--- src/rtl/uart_word_assembler.sv ---
// Packs UART bytes into 16-bit words tagged with their frame index, keeps a
// running word checksum, and flags frame completion, half-word timeouts and overrun bytes.
module uart_word_assembler #(
    parameter int unsigned WORDS          = 64,
    parameter int unsigned MSB_FIRST      = 1,
    parameter int unsigned TIMEOUT_CYCLES = 20000
) (
    input  logic        clk,
    input  logic        rst_n,
    input  logic        ce,
    input  logic        clr,
    input  logic        byte_dv,
    input  logic [7:0]  byte_in,
    output logic        word_dv,
    output logic [15:0] word,
    output logic [5:0]  word_idx,
    output logic        frame_done,
    output logic [15:0] checksum,
    output logic        timeout_err,
    output logic        extra_err
);

    localparam int unsigned IDX_W = 6;
    localparam int unsigned TMR_W = 16;
    localparam logic [TMR_W-1:0] TMR_LAST  = TMR_W'(TIMEOUT_CYCLES - 1);
    localparam logic [IDX_W-1:0] LAST_WORD = IDX_W'(WORDS - 1);

    typedef enum logic [1:0] {
        IDLE = 2'd0,
        HALF = 2'd1,
        DONE = 2'd2
    } state_t;

    state_t             state, state_nxt;
    logic [7:0]         hold, hold_nxt;
    logic [TMR_W-1:0]   tmr, tmr_nxt;
    logic [IDX_W-1:0]   wcnt, wcnt_nxt;
    logic               word_dv_nxt;
    logic [15:0]        word_nxt;
    logic [IDX_W-1:0]   word_idx_nxt;
    logic               frame_done_nxt;
    logic [15:0]        checksum_nxt;
    logic               timeout_err_nxt;
    logic               extra_err_nxt;
    logic [15:0]        pair_c;

    // Combine the held first byte with the incoming second byte.
    always_comb begin
        pair_c = (MSB_FIRST != 0) ? {hold, byte_in} : {byte_in, hold};
    end

    // Next-state and next-output logic; clr overrides any byte in the same cycle.
    always_comb begin
        state_nxt       = state;
        hold_nxt        = hold;
        tmr_nxt         = tmr;
        wcnt_nxt        = wcnt;
        word_dv_nxt     = 1'b0;
        word_nxt        = word;
        word_idx_nxt    = word_idx;
        frame_done_nxt  = frame_done;
        checksum_nxt    = checksum;
        timeout_err_nxt = timeout_err;
        extra_err_nxt   = extra_err;

        if (clr) begin
            state_nxt       = IDLE;
            wcnt_nxt        = '0;
            checksum_nxt    = '0;
            frame_done_nxt  = 1'b0;
            timeout_err_nxt = 1'b0;
            extra_err_nxt   = 1'b0;
        end else begin
            case (state)
                IDLE: begin
                    if (byte_dv) begin
                        hold_nxt  = byte_in;
                        tmr_nxt   = '0;
                        state_nxt = HALF;
                    end
                end
                HALF: begin
                    if (byte_dv) begin
                        word_nxt     = pair_c;
                        word_idx_nxt = wcnt;
                        word_dv_nxt  = 1'b1;
                        checksum_nxt = checksum + pair_c;
                        wcnt_nxt     = wcnt + IDX_W'(1);
                        if (wcnt == LAST_WORD) begin
                            state_nxt      = DONE;
                            frame_done_nxt = 1'b1;
                        end else begin
                            state_nxt = IDLE;
                        end
                    end else if (tmr == TMR_LAST) begin
                        // Second byte never arrived: drop the stale half-word.
                        hold_nxt        = '0;
                        timeout_err_nxt = 1'b1;
                        state_nxt       = IDLE;
                    end else begin
                        tmr_nxt = tmr + TMR_W'(1);
                    end
                end
                DONE: begin
                    if (byte_dv) begin
                        extra_err_nxt = 1'b1;
                    end
                end
                default: begin
                    state_nxt = IDLE;
                end
            endcase
        end
    end

    // State and output registers, advanced only on enabled cycles.
    always_ff @(posedge clk or negedge rst_n) begin
        if (!rst_n) begin
            state       <= IDLE;
            hold        <= '0;
            tmr         <= '0;
            wcnt        <= '0;
            word_dv     <= 1'b0;
            word        <= '0;
            word_idx    <= '0;
            frame_done  <= 1'b0;
            checksum    <= '0;
            timeout_err <= 1'b0;
            extra_err   <= 1'b0;
        end else if (ce) begin
            state       <= state_nxt;
            hold        <= hold_nxt;
            tmr         <= tmr_nxt;
            wcnt        <= wcnt_nxt;
            word_dv     <= word_dv_nxt;
            word        <= word_nxt;
            word_idx    <= word_idx_nxt;
            frame_done  <= frame_done_nxt;
            checksum    <= checksum_nxt;
            timeout_err <= timeout_err_nxt;
            extra_err   <= extra_err_nxt;
        end
    end

endmodule
--- config.mk ---
export PLATFORM = ihp-sg13g2
export DESIGN_NAME = uart_word_assembler
export DESIGN_NICKNAME = d
export VERILOG_FILES = /design/src/rtl/uart_word_assembler.sv
export SDC_FILE = /design/constraint.sdc
export NUM_CORES = 1
export LEC_CHECK = 0
export ABC_AREA = 1
export BUFFER_PORTS_ARGS = -buffer_cell sg13g2_buf_4
export CAP_MARGIN = 5
export CORE_MARGIN = 24
export CORE_UTILIZATION = 35
export CTS_BUF_LIST = sg13g2_buf_16
export DETAILED_ROUTE_END_ITERATION = 10
export SETUP_SLACK_MARGIN = 0.1
export SYNTH_ARGS = -nofsm -noshare
export SYNTH_HDL_FRONTEND = slang
export SYNTH_SLANG_ARGS = --single-unit
--- constraint.sdc ---
create_clock -name clk -period 1.31 [get_ports clk]
set_input_delay 0 -clock clk [delete_from_list [all_inputs] [get_ports clk]]
set_output_delay 0 -clock clk [all_outputs]
set_load 0.02 [all_outputs]
## Yosys cells after proc, flatten, opt, wreduce, memory -nomap -nowiden

Index checks and enable logic that the tools add are counted.

- Bits in writable memories: 0
- Bits of input ports: 13
- ROM bits: 0
- Flip-flop bits (word level): 74
- Word-level logic and storage cells: 76
- Bits in latches: 0
- Memories kept: 0
- Output and inout bits: 42

- Div/mod/pow operators: 0
- Reduce and logical (&&, ||, !) cells: 15
- Multiplexer cells: 34
- Shift operators: 0
- Multipliers: 0
- Magnitude comparators: 0
- Eq/ne operators: 12
- Add/sub/neg operators: 3
- Bitwise operators: 1

Operator list:

| kind | number |
|---|---|
| $mux 16 | 6 |
| $pmux 16 s2 | 1 |
| $mux 8 | 3 |
| $mux 6 | 3 |
| $add 16x1->16 const B | 1 |
| $add 16x16->16 | 1 |
| $eq 16x15->1 const B | 1 |
| $pmux 8 s2 | 1 |
| $reduce_and 4->1 | 4 |
| $mux 1 | 14 |
| $ne 2x2->1 const B | 6 |
| $reduce_and 6->1 | 2 |
| $reduce_bool 2->1 | 6 |
| $mux 2 | 5 |
| $add 6x1->6 const B | 1 |
| $eq 6x6->1 const B | 1 |
| $pmux 2 s3 | 1 |
| $reduce_and 3->1 | 2 |
| $ne 4x4->1 const B | 1 |
| $ne 3x3->1 const B | 1 |
| $eq 2x1->1 const B | 1 |
| $eq 2x2->1 const B | 1 |
| $logic_not 2->1 | 1 |
| $not 1->1 | 1 |

## Longest topological paths before layout

Gate-level depths: netlist of run 1.

- Depth after elaboration: 5
- Mapped depth: 20
- Gate-level depth less buffers: 20

## Least setup slack after synthesis of run 1

OpenSTA, ideal clock, no wires.

- Path kind: register to register
- From: reg checksum[0]
- To: reg checksum[14]
- Slack: -0.203 ns
- Library setup time: 0.117 ns
- Cell stages (with the launch flop): 21
- Data required time: 1.193 ns
- Arrival time: 1.396 ns
- Path through: dfrbpq_1 -> nand2_2 -> o21ai_1 -> nand2_2 -> nand2_2 -> nand2_2 -> nand3_1 -> nand3_1 -> nand2_1 -> nand2_2 -> nand2_2 -> nand3_1 -> nand2_1 -> nand2_2 -> nand2_2 -> nand2_2 -> nand2_2 -> nand2_2 -> nand2_1 -> nand3_1 -> nand2_1

- Cells in the longest elaborated chain, start to end: 4

RTL lines:

| element | line | source |
|---|---|---|
| from (decl) | 18 | `output logic [15:0] checksum,` |
| from (signal assigned) | 139 | `checksum <= checksum_nxt;` |
| $add 16x16->16 | 87 | `checksum_nxt = checksum + pair_c;` |
| $mux 16 | 83 | `if (byte_dv) begin` |
| $mux 16 | 74 | `case (state)` |
| $mux 16 | 66 | `if (clr) begin` |

No other way between the ends. The select of a mux whose other input is x is not followed.
A chain may end at the register's enable or synchronous reset.

## Final worst setup path of run 1

- From: reg checksum[0]
- To: reg checksum[2]

Same word-level chain as after synthesis.

==> metrics.yaml, run 1 <==
status: "finished, violations left"
violations: "fanout limit, setup timing"
ys_seq_elements: 74
max_slew.worst_pin.slew_ns: 0.246
fin_crit_sh_pct: 127
grt_pass1_vias: 3874
clk_pin_slew_ns: 0.02
cts-root-buf: "buf_16"
swShare_pct: 23.1
num-nets-final: 692
seq_power_share_pct: 47.6
area_growth_pct: 49.0
drt_iter0_markers: 214
worstPathMaxFanout: 2
cts_tree: "built"
drive_gt1_share_pct: 30.8
hold_depth: 3
portBuffers: 54
viasPerCell: 5.54
routedWlPerCell_um: 22.7
rsz0062_at_grt: "yes"
yosysSeqAreaShare_pct: 53.5
antenna_cells: 0
final_cells: 692
layout_commonest_cell: "buf_1"
synth.top_cells.by_area: "dfrbpq_1 (54%), nand2_1 (7.8%), nor2_1 (5.8%), a21oi_1 (5.4%), o21ai_1 (5.2%)"
dpl.hpwl_um: 10800
grt_use_total_pct: 6.22
power.internal_w: 0.00648
core_area_um2: 18900
power_density_nw_per_um2: 836
startpoint_type: "flop"
cts_buffers: 17
place_congestion: 0.499
arrival_ns: 1.74
worstHoldStart: "byte_in[7]"
clock_skew_ns: 0.00814
syn_avg_cell_area_um2: 15.1
layout_setup_ws_ns: -0.350
drv_fanout: 1
worstHoldPathType: "input pin to flop"
relSlewSlack_pct: 90.2
p_leak_nw: 631
syn-num-nets: 462
max_freq_ghz: 0.602
setup_viol: 30
wl_um: 15700
drc_errors: 0
reg2reg_from: "checksum[0]"
die_h_um: 187
final_cell_mix: "buf_1 (121), inv_1 (70), dfrbpq_1 (68)"
syn_inst: 449
crit_chain: "nand2_2, o21ai_1, buf_1, buf_2, buf_2, buf_2, buf_1, buf_1, buf_2, buf_2, buf_1, buf_1, buf_1, buf_1, buf_1, buf_1, buf_1, nor2_2, o21ai_1"
crit_slowest_cell: "dfrbpq_2"
overflow: 0
min_period_ns: 1.66
fillCellCount: 1042
clock_latency_ns: 0.22
dr.pass1.iters: 4
nWellTaps: 0
peakVddDrop_uv: 8820
std_cell_rows: 36
drtAntennaViolNets: 0
worst_hold_path.endpoint: "word[7]"
fin_util_pct: 53.4
clock_sinks: 74
cts.path.max_buffers: 2
hold_viol: 0
cts_max_level: 4
die_w_um: 187
grt_max_degree: 17
slew_violations: 0
worstSetupPathType: "flop to flop"
rr_worst_depth: 19
grt_first_pass_wirelength_um: 24300
die_area_um2: 35000
end_kind: "flop"
slowest_delay_ns: 0.18
ys_types: 32
ys_warn_count: 1
regToRegSetupSlack_ns: -0.35
maxCapViolations: 0
crit_top_cell: "buf_1"
worstSetupStartpoint: "checksum[0]"
p_sw_w: 0.00195
initial_core_util_pct: 35.9
ios: 55
netlist_area_um2: 6770
synth_top_area_cell: "dfrbpq_1"
worstReg2RegEnd: "checksum[2]"
synth_top_area_share_pct: 53.5
placed_cells: 590
via_count: 3836
power_frac_comb_pct: 20.1
antenna_found_initial: 0
clkPwrFrac_pct: 32.4
crit_required_ns: 1.39
[cell usage after synthesis]
library cell	instances
a21o_1	2
a21oi_1	40
a221oi_1	1
a22oi_1	2
and2_1	4
and3_1	1
buf_1	7
buf_4	1
buf_8	1
dfrbpq_1	74
inv_1	63
inv_2	5
inv_4	1
mux2_1	8
nand2_1	73
nand2_2	18
nand2b_1	2
nand2b_2	2
nand3_1	15
nand3b_1	2
nand4_1	4
nor2_1	54
nor2_2	5
nor2b_1	5
nor3_1	12
nor3_2	1
nor4_1	1
nor4_2	1
o21ai_1	39
or2_1	1
xnor2_1	2
xor2_1	2
[cell families (layout without fill, tap and decap cells)]
kind of cell / after synthesis / in the layout / synth area share (%)
and+or+nand+nor: 201 / 201 / 24.9
AOI/OAI and AO/OA: 84 / 84 / 11.5
buffers and inverters: 78 / 321 / 7.07
DFF: 74 / 74 / 53.5
muxes: 8 / 8 / 2.14
xor gates and xnor gates: 4 / 4 / 0.857
[timing repair]
item / CTS / global route
setup endpoints to repair: 40 / 49
hold buffers: 7 / 0
hold endpoints to repair: 10 / 0
setup buffers: 51 / 12
pin swaps: 14 / 19
gates resized for setup: 38 / 48
[critical path, delay by kind of cell, from the launching register on]
| family | cells | cell delay, ns |
|---|---|---|
| flops | 1 | 0.18 |
| simple gates | 2 | 0.08 |
| buf+inv | 15 | 1.04 |
| compound gates | 2 | 0.21 |
[worst max path at each step]
stage	endpoint	slack, ns	depth (start not counted)
2_1_floorplan	checksum[14]	-0.15	20
3_3_place_gp	checksum[14]	-0.20	20
3_5_place_dp	checksum[14]	-0.23	20
4_1_cts	checksum[14]	-0.22	20
5_1_grt	checksum[14]	-0.46	21
6_report	checksum[2]	-0.35	19
[power groups by stage]
stage	clock network, W	registers [W]	logic (W)
after floorplan	0	0.00417	0.000560
after global placement	0	0.00401	0.00148
after detailed placement	0	0.00403	0.00150
after CTS	0.00276	0.00401	0.00162
after global routing	0.00286	0.00406	0.00185
final	0.00273	0.00401	0.00169
[stage by stage]
stage | total power [W] | setup slack (ns) | hold slack, ns | setup TNS (ns) | area (um^2)
floorplan | 0.00473 | -0.146 | 0.0792 | -0.623 | 6850
global placement | 0.00549 | -0.198 | 0.177 | -1.04 | 8300
detailed placement | 0.00552 | -0.229 | 0.180 | -2.17 | 8310
CTS | 0.00839 | -0.220 | 0.00527 | -2.28 | 9800
global route | 0.00877 | -0.463 | 0.0168 | -8.86 | 10100
finish | 0.00844 | -0.350 | 0.0199 | -4.93 | 10100
[layer usage]
layer / vias to the layer above / global-route usage (%) / routed length [um]
Metal5: - / 0 / 14
Metal4: 8 / 0.0651 / 505
Metal1: 1971 / - / -
Metal3: 122 / 9.62 / 6690
Metal2: 1735 / 15.9 / 8460
[sequential cells by signal, indices dropped and copies added, names as in the netlist]
name	flops
checksum	16
extra_err	1
frame_done	1
hold	8
state	2
timeout_err	1
tmr	16
wcnt	6
word	16
word_dv	1
word_idx	6
[final cells by class]
| cell class | count | area [um^2] | area share (%) |
|---|---|---|---|
| flip-flops and latches | 74 | 3640 | 36.0 |
| multi-input cells | 297 | 2920 | 29.0 |
| inverters | 69 | 415 | 4.12 |
| clock inverters | 15 | 81.6 | 0.810 |
| clock buffers | 17 | 771 | 7.65 |
| repair buffers | 220 | 2260 | 22.4 |
No activity file was read; power rests on OpenSTA's default activity.
==> inputs of run 2 (changes only) <==
--- a/config.mk
+++ b/config.mk
@@ -7,11 +7,10 @@
 export LEC_CHECK = 0
 export ABC_AREA = 1
 export BUFFER_PORTS_ARGS = -buffer_cell sg13g2_buf_4
-export CAP_MARGIN = 5
 export CORE_MARGIN = 24
 export CORE_UTILIZATION = 35
-export CTS_BUF_LIST = sg13g2_buf_16
 export DETAILED_ROUTE_END_ITERATION = 10
+export GPL_TIMING_DRIVEN = 0
 export SETUP_SLACK_MARGIN = 0.1
 export SYNTH_ARGS = -nofsm -noshare
 export SYNTH_HDL_FRONTEND = slang
==> run 2 against run 1 <==
  * The flow still finishes with violations (fanout limit, setup timing)
  * Critical path depth up 1
  * Core utilization grew 0.31 points
  * Register-to-register slack lost 0.14 ns
  * Setup slack got worse by 0.14 ns
  * Clock power barely moved
  * Non-clock buffer count decreased by 6
  * Power is essentially flat
  * Design area up 0.58%
  * Hold slack better by 0.0057 ns
  * Via count rose by 2.1%
  * Die area did not move
  * Clock skew about the same
  * Highest routed layer unchanged
==> metrics.yaml, run 2 (synthesis results as in run 1) <==
status: "finished, violations left"  # unchanged
violations: "fanout limit, setup timing"  # unchanged
antenna_cells: 0  # unchanged
cts_max_level: 4  # unchanged
grt_pass1_vias: 3797  # was 3874
crit_required_ns: 1.47  # was 1.39 ns
layout_commonest_cell: "buf_1"  # unchanged
fin_util_pct: 53.7  # was 53.4%
drt_iter0_markers: 327  # was 214
slew_violations: 0  # unchanged
die_area_um2: 35000  # unchanged
cts_tree: "built"  # unchanged
p_leak_nw: 636  # was 631 nW
die_h_um: 187  # unchanged
max_slew.worst_pin.slew_ns: 0.249  # was 0.246 ns
clock_skew_ns: 0.00836  # was 0.00814 ns
dpl.hpwl_um: 11200  # was 10800 um
power_density_nw_per_um2: 831  # was 836 nW/um^2
rr_worst_depth: 20  # was 19
startpoint_type: "flop"  # unchanged
drtAntennaViolNets: 0  # unchanged
initial_core_util_pct: 35.9  # unchanged
crit_chain: "nor2_2, o21ai_1, nand2_2, nand2_2, buf_1, buf_1, buf_2, buf_1, buf_1, buf_2, buf_2, buf_1, buf_2, buf_1, buf_1, buf_1, buf_1, buf_1, nor2_1, o21ai_1"  # was nand2_2, o21ai_1, buf_1, buf_2, buf_2, buf_2, buf_1, buf_1, buf_2, buf_2, buf_1, buf_1, buf_1, buf_1, buf_1, buf_1, buf_1, nor2_2, o21ai_1
relSlewSlack_pct: 90.1  # was 90.2%
grt_max_degree: 17  # unchanged
crit_slowest_cell: "dfrbpq_2"  # unchanged
std_cell_rows: 36  # unchanged
clk_pin_slew_ns: 0.03  # was 0.02 ns
min_period_ns: 1.80  # was 1.66 ns
top_regs: "checksum x16, tmr x16, word x16"  # unchanged
overflow: 0  # unchanged
hold_viol: 0  # unchanged
worst_hold_slack_ns: 0.0256  # was 0.0199 ns
drive_gt1_share_pct: 32.5  # was 30.8%
antenna_found_initial: 0  # unchanged
area_growth_pct: 49.8  # was 49.0%
nWellTaps: 0  # unchanged
crit_top_cell: "buf_1"  # unchanged
final_cell_mix: "buf_1 (113), dfrbpq_1 (67), inv_1 (61)"  # was buf_1 (121), inv_1 (70), dfrbpq_1 (68)
core_area_um2: 18900  # unchanged
peakVddDrop_uv: 47700  # was 8820 uV
wl_metal4_um: 1110  # was 505 um
viasPerCell: 5.73  # was 5.54
place_ws_ns: -0.371  # was -0.229 ns
max_freq_ghz: 0.556  # was 0.602 GHz
arrival_ns: 1.96  # was 1.74 ns
drv_fanout: 1  # unchanged
layout_setup_ws_ns: -0.487  # was -0.350 ns
cts_buffers: 17  # unchanged
num-nets-final: 686  # was 692
end_kind: "flop"  # unchanged
grt_use_total_pct: 6.68  # was 6.22%
worstPathMaxFanout: 4  # was 2
place_congestion: 0.502  # was 0.499
drc_errors: 0  # unchanged
routedWlPerCell_um: 25.9  # was 22.7 um
via_count: 3918  # was 3836
path_buf_inv: 14  # was 15
fin_crit_sh_pct: 137  # was 127%
metal3_length_um: 7300  # was 6690 um
clock_sinks: 74  # unchanged
worstSetupPathType: "flop to flop"  # unchanged
maxCapViolations: 0  # unchanged
slowest_delay_ns: 0.21  # was 0.18 ns
wl_um: 17700  # was 15700 um
routedLengthmetal2_um: 9270  # was 8460 um
grt_first_pass_wirelength_um: 25700  # was 24300 um
die_w_um: 187  # unchanged
critical_path.top_delay_family: "buffers and inverters"  # unchanged
clock_latency_ns: 0.30  # was 0.22 ns
ios: 55  # unchanged
portBuffers: 54  # unchanged
dr.pass1.iters: 4  # unchanged
rsz0062_at_grt: "yes"  # unchanged
cts.path.max_buffers: 2  # unchanged
cts-root-buf: "buf_8"  # was buf_16
setup_viol: 40  # was 30
worstHoldPathType: "input pin to async pin"  # was input pin to flop
cp_num_cells: 20  # was 19
-- run 2: cell count changes in the layout (fill, tap and decap cells not counted), moves of 2 or more --
cell,before,now
nand2_2,38,42
dlygate4sd3_1,7,12
a21oi_1,31,29
inv_1,70,61
buf_1,121,113
nand2_1,53,49
a21oi_2,9,11
buf_8,9,13
-- run 2: path summary, 6_finish.rpt --
kind                                    end   startpoint  slack (ns)
worst max-delay path            checksum[3]  checksum[1]       -0.49
worst min-delay path                wcnt[1]        rst_n        0.03
worst max register to register  checksum[3]  checksum[1]       -0.49
worst min register to register  word_idx[0]  word_idx[0]        0.29
max in group asynchronous          word[10]        rst_n        0.66
min in group clk                   state[0]           ce        0.03
-- run 2: layout make-up --
cell class | instances | area (um^2)
Fill cell | 996 | 8730
Sequential cell | 74 | 3640
Clock buffer | 24 | 800
Clock inverter | 6 | 32.7
Timing Repair Buffer | 205 | 2200
Inverter | 69 | 419
Multi-Input combinational cell | 297 | 2940
Buffer | 9 | 114
-- run 2: power by group --
group / internal, W / total [W] / switching (W)
combinational: 0.000804 / 0.00170 / 0.000894
clock: 0.00190 / 0.00271 / 0.000807
sequential: 0.00377 / 0.00403 / 0.000259
total: 0.00647 / 0.00843 / 0.00196
-- run 2: layer usage --
layer   part of all wire (%)  global-route usage, %
Metal2                    52                   17.0
Metal3                    41                   10.4
Metal4                   6.3                  0.169
Metal5                 0.079                      0
-- run 2: per-stage QoR --
stage | instances | setup TNS, ns | instance area (um^2) | power (W)
after detailed placement | 524 | -6.70 | 7780 | 0.00546
after CTS | 659 | -6.40 | 9790 | 0.00836
after global routing | 684 | -18.14 | 10100 | 0.00875
final | 684 | -13.53 | 10100 | 0.00843
after floorplan | 449 | -0.623 | 6850 | 0.00473
after global placement | 503 | -4.34 | 7630 | 0.00540
-- run 2: timing repair --
item,4_1_cts,5_1_grt
hold buffers,12,0
endpoints found under the hold margin,21,0
pin swaps,20,22
setup buffers,93,25
setup endpoints to repair,65,68
resized for setup,66,43
-- run 2: worst reg2reg max path, stage by stage (launching register included) --
cell	delay [ns]
dfrbpq_2	0.21
nor2_2	0.05
o21ai_1	0.15
nand2_2	0.10
nand2_2	0.05
buf_1	0.07
buf_1	0.07
buf_2	0.09
buf_1	0.08
buf_1	0.07
buf_2	0.07
buf_2	0.07
buf_1	0.06
buf_2	0.06
buf_1	0.07
buf_1	0.07
buf_1	0.08
buf_1	0.07
buf_1	0.07
nor2_1	0.03
o21ai_1	0.09
